## config.mk

```make
export PLATFORM = asap7
export DESIGN_NAME = instr_fetch
export DESIGN_NICKNAME = d
export VERILOG_FILES = /design/src/rtl/instr_fetch.sv
export SDC_FILE = /design/constraint.sdc
export NUM_CORES = 1
export LEC_CHECK = 0
export CORE_MARGIN = 0.75
export CORE_UTILIZATION = 55
export CORNER = WC
export CTS_CLUSTER_SIZE = 20
export DETAILED_ROUTE_END_ITERATION = 6
export DONT_BUFFER_PORTS = 1
export PLACE_DENSITY = 0.76
export SYNTH_ARGS = -nofsm -noshare
export SYNTH_HDL_FRONTEND = slang
export SYNTH_SLANG_ARGS = --single-unit
```

## constraint.sdc

```tcl
# times in ps, capacitances in fF
create_clock -name clk -period 410 [get_ports clk]
set_clock_uncertainty 10 [all_clocks]
set_input_delay 61.5 -clock clk [delete_from_list [all_inputs] [get_ports clk]]
set_output_delay 61.5 -clock clk [all_outputs]
set_load 5 [all_outputs]
```

## src/rtl/instr_fetch.sv

```systemverilog
// ---------------------------------------------------------------------------
// instr_fetch
//
// Instruction fetch stage. Holds the program counter, fetches one instruction
// word per step from instruction memory over a req/ack handshake, and presents
// the instruction register for exactly one execute cycle. After that cycle
// the PC advances by one or jumps to the low PC_W bits of the instruction.
//
// Ports
//   clk         in   system clock, rising edge
//   reset       in   asynchronous active-high reset
//   run         in   1 = keep fetching; 0 = park in IDLE after current instr
//   s_inc       in   sampled in EXEC: 1 = pc+1, 0 = jump to IR[PC_W-1:0]
//   imem_rdata  in   instruction word from memory
//   imem_ack    in   memory data valid (honoured only while requesting)
//   imem_req    out  fetch request, registered, high only in REQ
//   imem_addr   out  fetch address, always equal to pc
//   instr       out  instruction register
//   opcode      out  IR[INSTR_W-1 -: 6]
//   exec_en     out  one-cycle execute strobe, registered
//   pc          out  program counter
//   fetch_err   out  sticky memory timeout fault
//
// INSTR_W must be at least 6 + PC_W so the opcode and jump target fit.
// ---------------------------------------------------------------------------
module instr_fetch #(
  parameter int PC_W        = 10,
  parameter int INSTR_W     = 16,
  parameter int RESET_PC    = 0,
  parameter int TIMEOUT_CYC = 15
) (
  input  logic               clk,
  input  logic               reset,
  input  logic               run,
  input  logic               s_inc,
  input  logic [INSTR_W-1:0] imem_rdata,
  input  logic               imem_ack,
  output logic               imem_req,
  output logic [PC_W-1:0]    imem_addr,
  output logic [INSTR_W-1:0] instr,
  output logic [5:0]         opcode,
  output logic               exec_en,
  output logic [PC_W-1:0]    pc,
  output logic               fetch_err
);

  // Counter wide enough to reach TIMEOUT_CYC; one bit when the timeout is off.
  localparam int CNT_W = (TIMEOUT_CYC > 1) ? $clog2(TIMEOUT_CYC + 1) : 1;
  localparam bit TO_EN = (TIMEOUT_CYC > 0);
  localparam logic [CNT_W:0]   TO_VAL  = (CNT_W + 1)'(TIMEOUT_CYC);
  localparam logic [PC_W-1:0]  PC_RST  = PC_W'(RESET_PC);
  localparam logic [PC_W-1:0]  PC_ONE  = PC_W'(1);
  localparam logic [CNT_W:0]   CNT_ONE = (CNT_W + 1)'(1);

  typedef enum logic [1:0] {
    ST_IDLE = 2'd0,
    ST_REQ  = 2'd1,
    ST_EXEC = 2'd2,
    ST_HALT = 2'd3
  } state_t;

  state_t             state_q, state_d;
  logic [PC_W-1:0]    pc_q, pc_d;
  logic [INSTR_W-1:0] ir_q, ir_d;
  logic [CNT_W-1:0]   cnt_q, cnt_d;
  logic               err_q, err_d;
  logic               req_q, exec_q;
  logic [CNT_W:0]     cnt_inc;

  // Extra top bit keeps the wait count from wrapping before the compare.
  assign cnt_inc = {1'b0, cnt_q} + CNT_ONE;

  // Next-state, PC, IR, timeout counter and fault computation.
  always_comb begin
    state_d = state_q;
    pc_d    = pc_q;
    ir_d    = ir_q;
    cnt_d   = cnt_q;
    err_d   = err_q;
    case (state_q)
      ST_IDLE: begin
        if (run) begin
          state_d = ST_REQ;
          cnt_d   = '0;
        end else begin
          state_d = ST_IDLE;
        end
      end
      ST_REQ: begin
        // Ack takes priority over a timeout on the same edge.
        if (imem_ack) begin
          ir_d    = imem_rdata;
          state_d = ST_EXEC;
        end else if (TO_EN && (cnt_inc == TO_VAL)) begin
          state_d = ST_HALT;
          err_d   = 1'b1;
        end else begin
          cnt_d = TO_EN ? cnt_inc[CNT_W-1:0] : '0;
        end
      end
      ST_EXEC: begin
        if (s_inc) begin
          pc_d = pc_q + PC_ONE;
        end else begin
          pc_d = ir_q[PC_W-1:0];
        end
        cnt_d = '0;
        if (run) begin
          state_d = ST_REQ;
        end else begin
          state_d = ST_IDLE;
        end
      end
      ST_HALT: begin
        state_d = ST_HALT;
      end
      default: begin
        state_d = ST_IDLE;
      end
    endcase
  end

  // State, datapath registers and registered strobes.
  always_ff @(posedge clk or posedge reset) begin
    if (reset) begin
      state_q <= ST_IDLE;
      pc_q    <= PC_RST;
      ir_q    <= '0;
      cnt_q   <= '0;
      err_q   <= 1'b0;
      req_q   <= 1'b0;
      exec_q  <= 1'b0;
    end else begin
      state_q <= state_d;
      pc_q    <= pc_d;
      ir_q    <= ir_d;
      cnt_q   <= cnt_d;
      err_q   <= err_d;
      // Strobes decoded from the next state so they are glitch-free flops.
      req_q   <= (state_d == ST_REQ);
      exec_q  <= (state_d == ST_EXEC);
    end
  end

  assign imem_req  = req_q;
  assign exec_en   = exec_q;
  assign imem_addr = pc_q;
  assign pc        = pc_q;
  assign instr     = ir_q;
  assign opcode    = ir_q[INSTR_W-1 -: 6];
  assign fetch_err = err_q;

endmodule

```

Yosys cells after proc, flatten, opt, wreduce, memory -nomap -nowiden
Index checks and enable logic that the tools add are counted.

cells by class
  bitwise operators = 1
  $add $sub $neg = 2
  multiplexer cells = 9
  reductions and logical operators = 6
  eq/ne operators = 9

operators by type and width
  cell                     count
  $mux W4                  3
  $pmux W4 S3              1
  $add A10 B1 Y10 const B  1
  $mux W10                 1
  $eq A2 B2 Y1 const B     3
  $ne A2 B2 Y1 const B     3
  $pmux W2 S3              1
  $add A4 B1 Y5 const B    1
  $eq A5 B4 Y1 const B     1
  $eq A2 B1 Y1 const B     2
  $mux W2                  2
  $reduce_and A4 Y1        1
  $reduce_and A3 Y1        1
  $reduce_bool A3 Y1       1
  $logic_not A2 Y1         1
  $reduce_and A2 Y1        1
  $reduce_or A2 Y1         1
  $mux W1                  1
  $not A1 Y1               1

storage, ports and cells
  output and inout bits = 45
  register bits = 35
  input port bits = 21

Logic depth before layout (Yosys ltp)
  depth in word-level cells = 6
  depth in mapped cells = 6

Worst setup path after synthesis
OpenSTA, ideal clock, no wires.

  path kind = reg2reg
  from = reg pc_q[1] (netlist: imem_addr[1])
  to = reg pc_q[9] (netlist: imem_addr[9])
  setup time = 36.0 ps
  data arrival time = 370.3 ps
  setup slack = -6.3 ps
  buffers on the path = 0
  cell stages (with the launch flop) = 5
  cell sequence = DFFASRHQNx1 OR5x2 OR4x1 NAND3x1 AND4x2

on the way
  cells in the longest elaborated chain, start to end = 2

ends and longest elaborated chain
  element                 RTL line  text
  from (decl)             63        logic [PC_W-1:0] pc_q, pc_d;
  from (signal assigned)  135       pc_q <= pc_d;
  $add A10 B1 Y10         103       pc_d = pc_q + PC_ONE;
  $mux W10                102       if (s_inc) begin

Every way passes these cells.
A chain may end at the register's enable or synchronous reset.

Worst setup path after layout
  from = reg pc_q[3] (netlist: imem_addr[3])
  to = reg pc_q[9] (netlist: imem_addr[9])

Same word-level chain as after synthesis.

==> results.json <==
{
  "fin_nets": 296,
  "r2r-start": "imem_addr[3]$_DFFE_PP0P_",
  "place.gp.congestion": 0.5435,
  "timing.final.ws_setup_ps": 21.39,
  "clk_latency_ps": 76,
  "ios": 66,
  "synth-adder-area-share": 0,
  "grt_pass1_wl_um": 853,
  "crit_path_max_incr_delay_ps": 99,
  "synthCells": 208,
  "yosysWarnings": 1,
  "fill_cells": 286,
  "critPathCaptureType": "flop",
  "max_slew.worst_pin.slew_ps": 235.0,
  "synthTopCellsByArea": "DFFASRHQNx1 (48%), OA21x2 (9.9%), BUFx2 (6.3%)",
  "drc": 0,
  "overflow": 0,
  "num_rows": 26,
  "clkSlewWorstSetupHoldPaths_ps": 48,
  "viasPerCell": 6.448,
  "drt-pass1-iter-count": 4,
  "finalSetupViolCount": 0,
  "htreeDepth": 2,
  "cp-startpoint": "imem_addr[3]$_DFFE_PP0P_",
  "cts_buffers": 5,
  "setup_tns_ps": 0,
  "tritoncts": "done",
  "synth-simple-area-share": 0.1831,
  "routed_wl_um": 532,
  "outcome": "finished, final reports clean",
  "synth.top_cell.area_share": 0.4759,
  "cap_violations": 0,
  "cts_max_path_buffers": 2,
  "synth_compound_area_frac": 0.2123,
  "place_ws_ps": 25.79,
  "synth_comb_area_leader": "compound AO/OA/AOI/OAI gates",
  "layout_min_cycle_time_ps": 388.6,
  "clock_sinks": 35,
  "core_area_sq_um": 49.66,
  "vdd_drop_max_v": 0.002474,
  "final_cell_mix": "BUFx2 (57), INVx1 (36), DFFASRHQNx1 (35), TIEHIx1 (35), OA21x2 (27)",
  "cp_data_arrival_time_ps": 427,
  "synth_top_area_cell": "DFFASRHQNx1",
  "grt_pass1_vias": 1898,
  "synth.distinct_cells": 27,
  "cp_max_fo": 4,
  "antenna_cells": 0,
  "crit_path_cell_trace": "OR5x2 -> OR4x1 -> NAND3x1 -> AND4x2",
  "slew_headroom": 0.2658,
  "start_kind": "flop",
  "postRouteAntennaNets": 0,
  "grt_use_total": 0.08965,
  "die_width_um": 8.619,
  "dieArea_sq_um": 74.29,
  "final_common_cell": "BUFx2",
  "start_util": 0.5614,
  "portBuffers": 0,
  "syn_to_final_growth_pct": 19.14,
  "hold_viol_final": 0,
  "cp_slowest_cell": "DFFASRHQNx1",
  "wl_per_cell_um": 1.632,
  "die_h_um": 8.619,
  "dp_hpwl_um": 383.3,
  "drt-initial-drc-count": 40,
  "p_per_area_nw_per_um2": 13730,
  "syn-mean-instance-area_sq_um": 0.1340,
  "drive_gt1_frac": 0.4051,
  "grt_setup_unrepaired": "no",
  "r2r_slack_ps": 21,
  "holdCritPathClass": "in -> reg",
  "crit_required_ps": 448,
  "grt_max_degree": 36,
  "synth.cell_area_sq_um": 27.88,
  "vias": 2102,
  "seq_area_frac_synth": 0.4759,
  "hold_start": "s_inc",
  "ys_ff_latch": 35,
  "synth_xor_area_frac": 0,
  "crit_type": "reg -> reg",
  "clockRootBuffer": "BUFx2",
  "max_freq_mhz": 2573,
  "cellLeakagePower_nw": 295.2,
  "finalCritPeriodShare": 0.9478,
  "drv_slew": 0
}
==> critical path: cells and delay by family, from the launching register on <==
kind	cells	cell delay (ps)
flip-flops	1	99
AND/OR/NAND/NOR	4	251
==> final timing paths <==
path	to	depth (start not counted)
min in group asynchronous	cnt_q[3]$_DFFE_PP0P_	2
setup / recovery	imem_addr[9]$_DFFE_PP0P_	4
max in group asynchronous	imem_req$_DFF_PP0_	2
setup reg to reg	imem_addr[9]$_DFFE_PP0P_	4
hold / removal	imem_addr[7]$_DFFE_PP0P_	3
hold reg to reg	fetch_err$_DFFE_PP0P_	1
==> repair_timing <==
item	4_1_cts	5_1_grt
setup buffers	0	0
resized for setup	0	1
hold buffers	10	14
setup endpoints to repair	0	2
endpoints found under the hold margin	21	13
==> routing by layer <==
layer	track usage	wire, um
M4	0.02670	66
M5	0.04410	28
M3	0.1727	258
M7	0	0
M6	0	0
M2	0.1978	179
==> cells by family after synthesis <==
kind of cell    count (synthesis)
simple gates                   54
other cells                     1
buf+inv                        63
compound gates                 55
flops                          35
==> Yosys cell counts <==
master,n
AO221x1,1
NOR2x1,2
AND4x2,1
AND3x1,4
OR5x2,1
OA211x2,1
AND2x2,4
DFFASRHQNx1,35
TIEHIx1,1
OR3x1,13
NAND2x1,4
OR4x1,2
OA21x2,27
BUFx3,2
AO21x1,10
OR2x2,16
AND4x1,1
INVx1,37
BUFx2,24
OR5x1,2
AO32x1,4
AOI21x1,1
OAI21x1,5
OR4x2,2
AO22x1,1
NAND3x1,2
OAI22x1,5
==> sequential cells by signal, summed over array words and instances, names as in the netlist <==
signal	count
instr	16
exec_en	1
fetch_err	1
state_q	2
cnt_q	4
imem_addr	10
imem_req	1
==> power breakdown <==
part	internal (mW)	switching [mW]
Clock	0.0116	0.0229
Combinational	0.0948	0.174
Sequential	0.130	0.0228
==> area by class of cell <==
class                   count  area [sq um]  area share
multi-input cells         109         11.02      0.3319
clock buffers               6        0.4374     0.01317
tie cells                  35         1.531     0.04609
well taps                  52         1.516     0.04565
inverters                  37         1.633     0.04917
repair buffers             52         3.805      0.1146
flip-flops and latches     35         13.27      0.3995
==> through the flow <==
stage / power [mW] / instances / utilization / hold slack [ps] / cell area [sq um]
floorplan: 0.3963 / 242 / - / 66.48 / 29.36
global placement: 0.4170 / 296 / 0.6245 / 63.15 / 31.01
detailed placement: 0.4191 / 296 / 0.6245 / 63.57 / 31.01
CTS: 0.4540 / 312 / 0.6480 / 0.05847 / 32.18
global route: 0.4728 / 326 / 0.6688 / 0.5864 / 33.21
finish: 0.4560 / 326 / 0.6688 / 8.796 / 33.21
(Power assumes the default switching activity.)
